$ cat src/rtl/ttm4_mem_pkg.sv
// Shared definitions for the TTM4 program-memory arbiter: default widths,
// phase encodings and instruction-word field positions.
package ttm4_mem_pkg;

    localparam int unsigned TTM4_AW = 8;
    localparam int unsigned TTM4_DW = 15;

    localparam int unsigned OP_MSB = 14;
    localparam int unsigned OP_LSB = 10;
    localparam int unsigned SR_MSB = 9;
    localparam int unsigned SR_LSB = 7;
    localparam int unsigned LR_MSB = 6;
    localparam int unsigned LR_LSB = 4;
    localparam int unsigned IM_MSB = 3;
    localparam int unsigned IM_LSB = 0;

    typedef enum logic [1:0] {
        ST_IDLE   = 2'd0,
        ST_SETUP  = 2'd1,
        ST_STROBE = 2'd2,
        ST_HOLD   = 2'd3
    } arb_state_e;

    // Assemble an instruction word from its OP/SR/LR/IM fields.
    function automatic logic [TTM4_DW-1:0] ttm4_word(input logic [4:0] op, input logic [2:0] sr,
                                                     input logic [2:0] lr, input logic [3:0] im);
        logic [TTM4_DW-1:0] w;
        w                 = '0;
        w[OP_MSB:OP_LSB]  = op;
        w[SR_MSB:SR_LSB]  = sr;
        w[LR_MSB:LR_LSB]  = lr;
        w[IM_MSB:IM_LSB]  = im;
        return w;
    endfunction

endpackage

$ cat src/rtl/ttm4_mem_arbiter.sv
// Round-robin arbiter between CPU fetch and loader port for the TTM4 program
// memory; sequences each access through SETUP/STROBE/HOLD with registered strobes.
module ttm4_mem_arbiter
    import ttm4_mem_pkg::*;
#(
    parameter int unsigned AW         = TTM4_AW,
    parameter int unsigned DW         = TTM4_DW,
    parameter int unsigned SETUP_CYC  = 1,
    parameter int unsigned STROBE_CYC = 1,
    parameter int unsigned HOLD_CYC   = 1
) (
    input  logic          CLK,
    input  logic          RST,
    input  logic          F_REQ,
    input  logic [AW-1:0] F_ADD,
    output logic          F_ACK,
    output logic [DW-1:0] F_RDATA,
    input  logic          L_REQ,
    input  logic          L_WE,
    input  logic [AW-1:0] L_ADD,
    input  logic [DW-1:0] L_WDATA,
    output logic          L_ACK,
    output logic [DW-1:0] L_RDATA,
    output logic          nOE,
    output logic          nWE,
    output logic [AW-1:0] ADD,
    output logic [DW-1:0] WDATA,
    output logic          WDATA_OE,
    input  logic [DW-1:0] RDATA,
    output logic          BUSY,
    output logic          GRANT
);

    localparam int unsigned MAX_SS  = (SETUP_CYC > STROBE_CYC) ? SETUP_CYC : STROBE_CYC;
    localparam int unsigned MAX_CYC = (MAX_SS > HOLD_CYC) ? MAX_SS : HOLD_CYC;
    localparam int unsigned CW      = $clog2(MAX_CYC + 1);

    localparam logic [CW-1:0] SETUP_LD  = CW'(SETUP_CYC - 1);
    localparam logic [CW-1:0] STROBE_LD = CW'(STROBE_CYC - 1);
    localparam logic [CW-1:0] HOLD_LD   = CW'(HOLD_CYC - 1);

    if (SETUP_CYC < 1 || STROBE_CYC < 1 || HOLD_CYC < 1) begin : g_bad_cfg
        $error("ttm4_mem_arbiter: SETUP_CYC, STROBE_CYC and HOLD_CYC must all be >= 1");
    end

    arb_state_e    state, state_nx;
    logic [CW-1:0] cnt, cnt_nx;
    logic          last_owner, last_owner_nx;
    logic          acc_we, acc_we_nx;
    logic          pick_l;
    logic          ack_nx;
    logic          noe_nx, nwe_nx, wdata_oe_nx, busy_nx, grant_nx;
    logic          f_ack_nx, l_ack_nx;
    logic [AW-1:0] add_nx;
    logic [DW-1:0] wdata_nx, f_rdata_nx, l_rdata_nx;

    // State, phase counter and every output are registered together.
    always_ff @(posedge CLK) begin
        if (RST) begin
            state      <= ST_IDLE;
            cnt        <= '0;
            last_owner <= 1'b1;
            acc_we     <= 1'b0;
            nOE        <= 1'b1;
            nWE        <= 1'b1;
            ADD        <= '0;
            WDATA      <= '0;
            WDATA_OE   <= 1'b0;
            F_ACK      <= 1'b0;
            L_ACK      <= 1'b0;
            F_RDATA    <= '0;
            L_RDATA    <= '0;
            BUSY       <= 1'b0;
            GRANT      <= 1'b0;
        end else begin
            state      <= state_nx;
            cnt        <= cnt_nx;
            last_owner <= last_owner_nx;
            acc_we     <= acc_we_nx;
            nOE        <= noe_nx;
            nWE        <= nwe_nx;
            ADD        <= add_nx;
            WDATA      <= wdata_nx;
            WDATA_OE   <= wdata_oe_nx;
            F_ACK      <= f_ack_nx;
            L_ACK      <= l_ack_nx;
            F_RDATA    <= f_rdata_nx;
            L_RDATA    <= l_rdata_nx;
            BUSY       <= busy_nx;
            GRANT      <= grant_nx;
        end
    end

    always_comb begin
        state_nx      = state;
        cnt_nx        = cnt;
        last_owner_nx = last_owner;
        acc_we_nx     = acc_we;
        add_nx        = ADD;
        wdata_nx      = WDATA;
        wdata_oe_nx   = WDATA_OE;
        grant_nx      = GRANT;
        f_rdata_nx    = F_RDATA;
        l_rdata_nx    = L_RDATA;
        noe_nx        = 1'b1;
        nwe_nx        = 1'b1;
        // On a tie the loader wins only if fetch owned the previous access.
        pick_l        = L_REQ && (!F_REQ || !last_owner);

        unique case (state)
            ST_IDLE: begin
                if (F_REQ || L_REQ) begin
                    state_nx      = ST_SETUP;
                    cnt_nx        = SETUP_LD;
                    grant_nx      = pick_l;
                    last_owner_nx = pick_l;
                    acc_we_nx     = pick_l && L_WE;
                    add_nx        = pick_l ? L_ADD : F_ADD;
                    wdata_oe_nx   = pick_l && L_WE;
                    if (pick_l && L_WE) wdata_nx = L_WDATA;
                end
            end
            ST_SETUP: begin
                if (cnt == '0) begin
                    state_nx = ST_STROBE;
                    cnt_nx   = STROBE_LD;
                    noe_nx   = acc_we;
                    nwe_nx   = !acc_we;
                end else begin
                    cnt_nx = cnt - CW'(1);
                end
            end
            ST_STROBE: begin
                if (cnt == '0) begin
                    state_nx = ST_HOLD;
                    cnt_nx   = HOLD_LD;
                    if (!acc_we) begin
                        if (GRANT) l_rdata_nx = RDATA;
                        else       f_rdata_nx = RDATA;
                    end
                end else begin
                    cnt_nx = cnt - CW'(1);
                    noe_nx = acc_we;
                    nwe_nx = !acc_we;
                end
            end
            ST_HOLD: begin
                if (cnt == '0) begin
                    state_nx    = ST_IDLE;
                    wdata_oe_nx = 1'b0;
                end else begin
                    cnt_nx = cnt - CW'(1);
                end
            end
            default: state_nx = ST_IDLE;
        endcase

        ack_nx   = (state_nx == ST_HOLD) && (cnt_nx == '0);
        f_ack_nx = ack_nx && !GRANT;
        l_ack_nx = ack_nx && GRANT;
        busy_nx  = (state_nx != ST_IDLE);
    end

endmodule

$ cat config.mk
export PLATFORM = asap7
export DESIGN_NAME = ttm4_mem_arbiter
export DESIGN_NICKNAME = d
export VERILOG_FILES = /design/src/rtl/ttm4_mem_pkg.sv /design/src/rtl/ttm4_mem_arbiter.sv
export SDC_FILE = /design/constraint.sdc
export NUM_CORES = 1
export LEC_CHECK = 0
export ABC_CLOCK_PERIOD_IN_PS = 176
export BUFFER_PORTS_ARGS = -buffer_cell BUFx2_ASAP7_75t_R
export CAP_MARGIN = 10
export CORE_MARGIN = 1.5
export CORE_UTILIZATION = 52
export CORNER = BC
export CTS_BUF_LIST = BUFx4_ASAP7_75t_R BUFx8_ASAP7_75t_R
export CTS_CLUSTER_DIAMETER = 5
export DETAILED_ROUTE_END_ITERATION = 16
export GPL_TIMING_DRIVEN = 0
export PLACE_DENSITY = 0.8
export SYNTH_ARGS = -nofsm -noshare
export SYNTH_HDL_FRONTEND = slang
export SYNTH_SLANG_ARGS = --single-unit
$ cat constraint.sdc
# times in ps, capacitances in fF
create_clock -name CLK -period 176 [get_ports CLK]
set_input_delay 8.8 -clock CLK [delete_from_list [all_inputs] [get_ports CLK]]
set_output_delay 8.8 -clock CLK [all_outputs]
set_load 2 [all_outputs]
Word level (Yosys, flattened, before mapping)
Index checks and enable logic that the tools add are counted.
{ "word_totals": {"ramBits": 0, "out_inout_bits": 60, "elab_cells": 64, "ff_bits": 65, "input_bits": 51, "latch_bits": 0, "mem_bits_ro": 0, "memories": 0} }
{ "op_classes": {"n_mul": 0, "addsub": 1, "shifts": 0, "n_mux": 18, "bitwise": 4, "n_eq_ne": 6, "div": 0, "order_cmp": 0, "n_reduce_logical": 20} }
{ "ops": {"columns": ["cell", "n"], "rows": [
  ["$mux 1", 8],
  ["$mux 2", 4],
  ["$mux 8", 1],
  ["$pmux 1 s2", 4],
  ["$pmux 2 s4", 1],
  ["$reduce_and 4->1", 2],
  ["$eq 2x2->1 const B", 3],
  ["$reduce_and 3->1", 2],
  ["$logic_and 1x1->1", 5],
  ["$logic_not 1->1", 4],
  ["$ne 2x2->1 const B", 2],
  ["$not 1->1", 4],
  ["$reduce_bool 2->1", 2],
  ["$reduce_or 3->1", 1],
  ["$eq 2x1->1 const B", 1],
  ["$logic_not 2->1", 1],
  ["$logic_or 1x1->1", 2],
  ["$reduce_and 2->1", 1],
  ["$sub 1x1->1 const B", 1]
]} }

Logic depth before layout (Yosys ltp)
Gate-level depths: netlist of the first run.
{ "logic_depth": {"depth_word": 6, "depth_mapped": 6, "mapped_depth_nobuf": 4} }

Worst setup path after synthesis of the first run
OpenSTA, ideal clock, no wires.
{ "synth_path": {"kind": "register to register", "from": "register cnt", "to": "register F_RDATA[0]", "path_stages_with_launch": 6, "synth_period_minus_slack_ps": 165.5, "n_path_buf": 1, "setup_time_ps": 15.2, "t_arrival_ps": 150.3, "setup_slack_ps": 10.5, "t_required_ps": 160.8, "cell_sequence": "DFFHQNx1 -> INVx2 -> OR5x1 -> BUFx4f -> NAND2x1 -> OA211x2"} }
{ "synth_via": {"elab_chain_len": 2} }
{ "synth_rtl": {"columns": ["item", "line", "source"], "rows": [
  ["start, declared", "ttm4_mem_arbiter.sv:47", "logic [CW-1:0] cnt, cnt_nx;"],
  ["start signal, assigned", "ttm4_mem_arbiter.sv:77", "cnt <= cnt_nx;"],
  ["$not 1->1 (no line)", null, null],
  ["$reduce_and 4->1 (no line)", null, null],
  ["end signal, assigned", "ttm4_mem_arbiter.sv:87", "F_RDATA <= f_rdata_nx;"],
  ["end, declared", "ttm4_mem_arbiter.sv:17", "output logic [DW-1:0] F_RDATA,"]
]} }
Every way passes these cells.
A chain may end at the register's enable or synchronous reset.

Worst setup path after layout of the first run
{ "layout_path": {"from": "register cnt", "to": "register L_RDATA[3]"} }
{ "layout_via": {"elab_chain_len": 2} }
{ "layout_rtl": {"columns": ["item", "line", "source"], "rows": [
  ["$not 1->1 (no line)", null, null],
  ["$reduce_and 4->1 (no line)", null, null],
  ["end signal, assigned", "ttm4_mem_arbiter.sv:88", "L_RDATA <= l_rdata_nx;"],
  ["end, declared", "ttm4_mem_arbiter.sv:23", "output logic [DW-1:0] L_RDATA,"]
]} }
Every way passes these cells.

==> results of run 1 <==
sequential cells by signal (all words and copies together) (netlist names):
register / count
F_RDATA: 15
L_RDATA: 15
WDATA: 15
ADD: 8
state: 2
BUSY: 1
F_ACK: 1
GRANT: 1
L_ACK: 1
WDATA_OE: 1
acc_we: 1
cnt: 1
last_owner: 1
nOE: 1
nWE: 1
final cells by class:
type	instances	area share
Timing Repair Buffer	192	0.242
Clock inverter	3	0.00302
Inverter	72	0.0554
Clock buffer	13	0.0254
Multi-Input combinational cell	159	0.281
Tap cell	64	0.0322
Sequential cell	65	0.327
Buffer	20	0.0342
layout by cell type (no fill, tap or decap), types with 2 or more instances in the layout:
cell	n
AND2x2	9
AND2x4	2
AND3x1	4
AO21x1	11
AOI21x1	3
BUFx2	200
BUFx3	5
BUFx4	11
BUFx4f	2
BUFx6f	5
BUFx8	2
DFFHQNx1	64
INVx1	69
INVx2	5
NAND2x1	47
NAND3x1	2
NOR2x1	4
OA211x2	44
OA21x2	22
OAI21x1	2
OR3x1	3
OR5x1	3
routing by layer:
metal  part of all wire  GRT usage  up-vias
M3                 0.49      0.182      227
M4                0.098     0.0434       80
M2                 0.34      0.168     1728
M6                    0          0        0
M1                    -          -     1414
M7                    0          0        -
M5                0.071     0.0376        0
report_power, final:
| part | total, mW | internal [mW] | switching [mW] |
|---|---|---|---|
| combinational | 0.388 | 0.215 | 0.173 |
| sequential | 0.660 | 0.632 | 0.0275 |
| clock | 0.402 | 0.204 | 0.198 |
what timing repair did:
item,CTS,global route
resized for setup,0,2
endpoints found under the setup margin,0,10
endpoints found under the hold margin,63,0
hold buffers,84,0
worst paths after layout:
kind	from	to	slack, ps	cells after the start
min reg2reg	acc_we$_SDFFE_PP0P_	nOE$_SDFF_PP1_	38	1
max	cnt$_SDFF_PP0_	L_RDATA[3]$_SDFFE_PP0P_	6	5
min	L_ADD[1]	ADD[1]$_SDFFE_PP0P_	2	4
max reg2reg	cnt$_SDFF_PP0_	L_RDATA[3]$_SDFFE_PP0P_	6	5
metrics by stage:
| stage | setup TNS (ps) | instances | setup WS (ps) | area (um^2) | util |
|---|---|---|---|---|---|
| 2_1_floorplan | 0 | 316 | 10.5 | 40.3 | - |
| 3_3_place_gp | 0 | 488 | 1.17 | 50.1 | 0.663 |
| 3_5_place_dp | -0.125 | 488 | -0.125 | 50.1 | 0.663 |
| 4_1_cts | 0 | 588 | 3.11 | 57.9 | 0.765 |
| 5_1_grt | 0 | 588 | 3.00 | 57.9 | 0.766 |
| 6_report | 0 | 588 | 5.85 | 57.9 | 0.766 |
cells by family after synthesis:
| family | count (synthesis) | share of synthesized area |
|---|---|---|
| AO/OA/AOI/OAI | 84 | 0.230 |
| AND/OR/NAND/NOR | 74 | 0.168 |
| XOR/XNOR | 1 | 0.00398 |
| buffers and inverters | 92 | 0.129 |
| flip-flops | 65 | 0.470 |
worst max-delay path: stages, from the launching register on:
cell and delay [ps]:
DFFHQNx2 53, INVx2 12, OR5x1 37, BUFx3 26, NAND2x1 11, OA211x2 20
==> metrics.txt, run 1 <==
share of cells above drive strength 1 0.594; Rel. slew slack 0.838; total CTS buffers 9; Root Driver BUFx4; startpoint class of the critical path register; Worst Path Required 214 ps; min cycle time layout 170 ps; # IOs 111; Avg WL per Cell 1.68 um; M2 Wirelength 339 um; # Post-CTS Setup Buffers 0; Die X 11.8 um; via-per-instance ratio 5.87; M4 WL 97 um; asr flop ratio synth 0; critical path peak fanout 10; Main synth FF type DFFHQNx1; most common cell in the netlist INVx1; DRT Wirelength 987 um; multi-input logic area 16.3 um^2; Fillers 378; Synth Cell Area 40.3 um^2; Congestion Overflow GR 0; chip height 11.8 um; full die area 139 um^2; PortBufs 108; Max Cap Violations 0; post-synthesis sequential area ratio 0.470; drt drc 0; DRT antenna net count 0; library cells used by synthesis 24; drt first pass iters 3; clk slew on worst S/H paths 16 ps; unrepaired setup endpoints after global routing false; Seq cells post-synth 65; Ys Warns 1; min-delay worst type in2reg; Power per Cell Area 25000 nW/um^2; Area Overhead vs Synth 43.6%; Crit. End Element register; crit path kind reg2reg; global-route wire length before repair 1.56 mm; post-synthesis net count 367; Tot GR Track Use 0.0880; fin crit share 0.967; htree depth 3; vias 3449; final hold violation count 0; Post-Syn Area per Cell 0.128 um^2; GP Congestion 0.523; clock latency on the worst-skew pair 46 ps; M3 WL post-DR 480 um; Post-Syn Instances 316; WP data arrival 208 ps; final setup violation count 0; status completed; clock sink count 65; CORE AREA 75.6 um^2; Static Leakage 36.3 nW; Detail Placement HPWL 680 um; CTS max path bufs 2; Pwr Total 1.45 mW; Worst-Margin Slew 52.0 ps; initial DRC count 87; Nets 570; largest cells by area after synthesis DFFHQNx1 47%, OA211x2 13%, NAND2x1 10%, INVx1 7.5%, OA21x2 5.6%; fmax 5880 MHz; Ant. Diodes 0; CTS tree done; register area 19.0 um^2; effective utilization at floorplan 0.534; hold slack 2.05 ps; largest net degree at the start of global routing 11; post-synth top area share 0.470; Core Rows 32; Peak supply drop 5.62 mV; Clock Skew 2.66 ps; Slew Limit Fails 0; vias in the first global route 3417; leading area contributor after synthesis DFFHQNx1; synth cell count leaders 69 x INVx1, 65 x DFFHQNx1, 47 x NAND2x1
Note: power is estimated with default switching activity, not from simulation.
==> inputs of run 2 (changes only) <==
Settings changed: CORE_MARGIN 1.5 to 3, SLEW_MARGIN set to 20.
==> metrics.txt, run 2 (synthesized netlist as in run 1, its figures left out) <==
status completed; full die area 219 um^2; Nets 569; share of cells above drive strength 1 0.593; clock latency on the worst-skew pair 45 ps; Crit. End Element register; Power per Cell Area 25100 nW/um^2; min cycle time layout 170 ps; clock sink count 65; critical path peak fanout 10; drt first pass iters 2; dpl cell area 50.0 um^2; Critical Path Max Stage Delay 53 ps; # IOs 111; Worst Path Required 214 ps; drt drc 0; cell area after layout 57.8 um^2; crit path kind reg2reg; chip height 14.8 um; M2 Wirelength 357 um; Worst-Margin Slew 53.2 ps; Tot GR Track Use 0.0619; initial DRC count 62; vias in the first global route 3322; unrepaired setup endpoints after global routing false; fin cells 585; fmax 5870 MHz; Max Cap Violations 0; min-delay worst type in2reg; Final Util 0.789; global-route wire length before repair 1.67 mm; M3 WL post-DR 509 um; Rel. slew slack 0.834; Die X 14.8 um; CTS tree done; total CTS buffers 9; Static Leakage 36.3 nW; crit path max-delay cell type DFFHQNx2; final setup violation count 0; Slew Limit Fails 0; clk slew on worst S/H paths 15 ps; largest net degree at the start of global routing 11; # Post-CTS Setup Buffers 0; GP Congestion 0.533; vias 3370; Setup TNS 0 ps; via-per-instance ratio 5.76; Area Overhead vs Synth 43.3%; most common cell after layout, fill and taps aside BUFx2; Core Rows 31; startpoint class of the critical path register; worst slack at placement -0.303 ps; CTS max path bufs 2; PortBufs 108; M4 WL 159 um; DRT antenna net count 0; Peak supply drop 7.59 mV; CORE AREA 73.2 um^2; Detail Placement HPWL 849 um; Root Driver BUFx4; cell chain of the critical path INVx2 > OR5x1 > BUFx6f > NAND2x1 > OA211x2; DRT Wirelength 1.14 mm; fin crit share 0.967; Avg WL per Cell 1.94 um; Congestion Overflow GR 0; Pwr Total 1.45 mW; final setup margin 5.74 ps; most frequent cells in the layout 199 x BUFx2, 69 x INVx1, 64 x DFFHQNx1; effective utilization at floorplan 0.551; hold slack 2.10 ps; Ant. Diodes 0; htree depth 3; final hold violation count 0; Regs by FF count F_RDATA x15, L_RDATA x15, WDATA x15; placed cell count 486; WP data arrival 208 ps; Clock Skew 2.27 ps
[run 2: area by class of cell]
cell class,instances,area [um^2]
clock buffers,13,1.47
repair buffers,191,13.9
well taps,62,1.81
clock inverters,3,0.175
flip-flops and latches,65,19.0
fillers,346,15.4
inverters,72,3.21
plain buffers,20,1.98
multi-input cells,159,16.3
[run 2: critical path: cells and delay by family (launching register included)]
kind | cells | cell delay, ps
DFF | 1 | 53
and+or+nand+nor | 2 | 51
buffers and inverters | 2 | 33
AOI/OAI and AO/OA | 1 | 20
[run 2: where the power goes]
part / internal [mW] / switching, mW / leakage (nW)
Combinational: 0.215 / 0.175 / 24.5
Clock: 0.204 / 0.197 / 1.24
Sequential: 0.632 / 0.0273 / 10.6
Total: 1.05 / 0.400 / 36.3
[run 2: worst paths after layout]
kind	end	depth (start not counted)	slack, ps	from
hold reg to reg	nOE$_SDFF_PP1_	1	35	acc_we$_SDFFE_PP0P_
setup / recovery	F_RDATA[10]$_SDFFE_PP0P_	5	6	cnt$_SDFF_PP0_
hold / removal	ADD[1]$_SDFFE_PP0P_	4	2	L_ADD[1]
setup reg to reg	F_RDATA[10]$_SDFFE_PP0P_	5	6	cnt$_SDFF_PP0_
[run 2: layer usage]
metal	vias to the layer above	GRT usage
M7	-	0
M6	0	0
M5	2	0.0342
M4	71	0.0493
M3	182	0.119
M2	1703	0.103
M1	1412	-
[run 2: timing repair]
| action | 4_1_cts | 5_1_grt |
|---|---|---|
| hold endpoints to repair | 63 | 0 |
| endpoints found under the setup margin | 0 | 24 |
| gates resized for setup | 0 | 2 |
| hold buffers | 83 | 0 |
==> inputs of run 3 (changes only) <==
Settings changed: BUFFER_PORTS_ARGS -buffer_cell BUFx2_ASAP7_75t_R to -buffer_cell BUFx3_ASAP7_75t_R, CORE_ASPECT_RATIO set to 0.5.
==> metrics.txt, run 3 (synthesized netlist as in run 1, its figures left out) <==
status completed; cell area after layout 59.3 um^2; crit path max-delay cell type DFFHQNx2; clock latency on the worst-skew pair 45 ps; share of cells above drive strength 1 0.597; WP data arrival 208 ps; # Post-CTS Setup Buffers 0; Tot GR Track Use 0.0608; Pwr Total 1.49 mW; # IOs 111; Core Rows 22; Static Leakage 39.4 nW; GP Congestion 0.543; Critical Path Max Stage Delay 52 ps; global-route wire length before repair 1.72 mm; Clock Skew 2.77 ps; Rel. slew slack 0.831; Root Driver BUFx4; Congestion Overflow GR 0; cell chain of the critical path INVx2 > OR5x1 > BUFx3 > NAND2x1 > OA211x2; Detail Placement HPWL 869 um; unrepaired setup endpoints after global routing false; clock sink count 65; effective utilization at floorplan 0.547; Largest delay share family, worst path flip-flops; Worst-Margin Slew 54.0 ps; clk slew on worst S/H paths 15 ps; Nets 574; vias 3475; Power per Cell Area 25100 nW/um^2; Regs by FF count F_RDATA x15, L_RDATA x15, WDATA x15; Max Cap Violations 0; most common cell after layout, fill and taps aside BUFx3; vias in the first global route 3405; crit path kind reg2reg; final hold violation count 0; drt drc 0; Die X 18.5 um; DRT Wirelength 1.13 mm; CTS tree done; most frequent cells in the layout 113 x BUFx3, 96 x BUFx2, 69 x INVx1; fin crit share 0.965; min-delay worst type in2reg; drt first pass iters 2; Area Overhead vs Synth 46.9%; full die area 226 um^2; initial DRC count 51; PortBufs 108; final setup violation count 0; via-per-instance ratio 6.08; Slew Limit Fails 0; htree depth 3; total CTS buffers 9; dpl cell area 51.1 um^2; Avg WL per Cell 1.98 um; CTS max path bufs 2; Final Util 0.804; Worst Path Required 214 ps; Setup TNS 0 ps; fmax 5890 MHz; Ant. Diodes 0; largest net degree at the start of global routing 11; CORE AREA 73.8 um^2; startpoint class of the critical path register; Crit. End Element register; chip height 12.2 um; critical path peak fanout 10; Critical path buffers and inverters 2; Peak supply drop 9.66 mV; DRT antenna net count 0; min cycle time layout 170 ps
-- run 3: changes by cell type in the layout (fill, tap and decap cells not counted), sizes merged --
| cell | change |
|---|---|
| INV | -1 |
| BUF | +6 |
-- run 3: final timing paths --
check / startpoint / endpoint / slack (ps) / cells past startpoint
setup / recovery: cnt$_SDFF_PP0_ / L_RDATA[8]$_SDFFE_PP0P_ / 6 / 5
hold / removal: L_ADD[5] / ADD[5]$_SDFFE_PP0P_ / 2 / 4
setup reg to reg: cnt$_SDFF_PP0_ / L_RDATA[8]$_SDFFE_PP0P_ / 6 / 5
hold reg to reg: acc_we$_SDFFE_PP0P_ / nOE$_SDFF_PP1_ / 38 / 1
-- run 3: routing by layer --
metal	part of all wire	global-route usage	up-vias	wire (um)
M5	0.11	0.0404	0	123
M2	0.31	0.103	1766	351
M7	0	0	-	0
M4	0.13	0.0413	76	144
M1	-	-	1422	-
M6	0	0	0	0
M3	0.45	0.116	211	515
-- run 3: power by group --
group	switching, mW	internal [mW]	total (mW)
Clock	0.192	0.217	0.410
Sequential	0.0275	0.632	0.660
Combinational	0.179	0.241	0.420
Total	0.399	1.09	1.49
-- run 3: cell type report --
class	count	area [um^2]
plain buffers	20	1.98
clock buffers	14	1.57
inverters	72	3.21
fillers	360	14.5
well taps	44	1.28
clock inverters	2	0.146
flip-flops and latches	65	19.0
repair buffers	196	15.9
multi-input cells	159	16.3
-- run 3: metrics by stage --
step	hold WS, ps	std cells	setup slack, ps
detailed placement	22.9	468	0.566
global placement	22.5	468	1.30
finish	1.65	572	6.24
global route	0.0258	572	2.43
floorplan	16.3	316	10.5
CTS	0.0505	569	4.22
-- run 3: what timing repair did --
action / in CTS / in global routing
hold buffers: 85 / 3
endpoints found under the hold margin: 63 / 3
resized for setup: 0 / 2
setup endpoints to repair: 0 / 15
-- run 3: tightest hold or removal path, cell delays in order --
cell    delay, ps
BUFx3          10
AO21x1         13
OA21x2         15
BUFx2          12
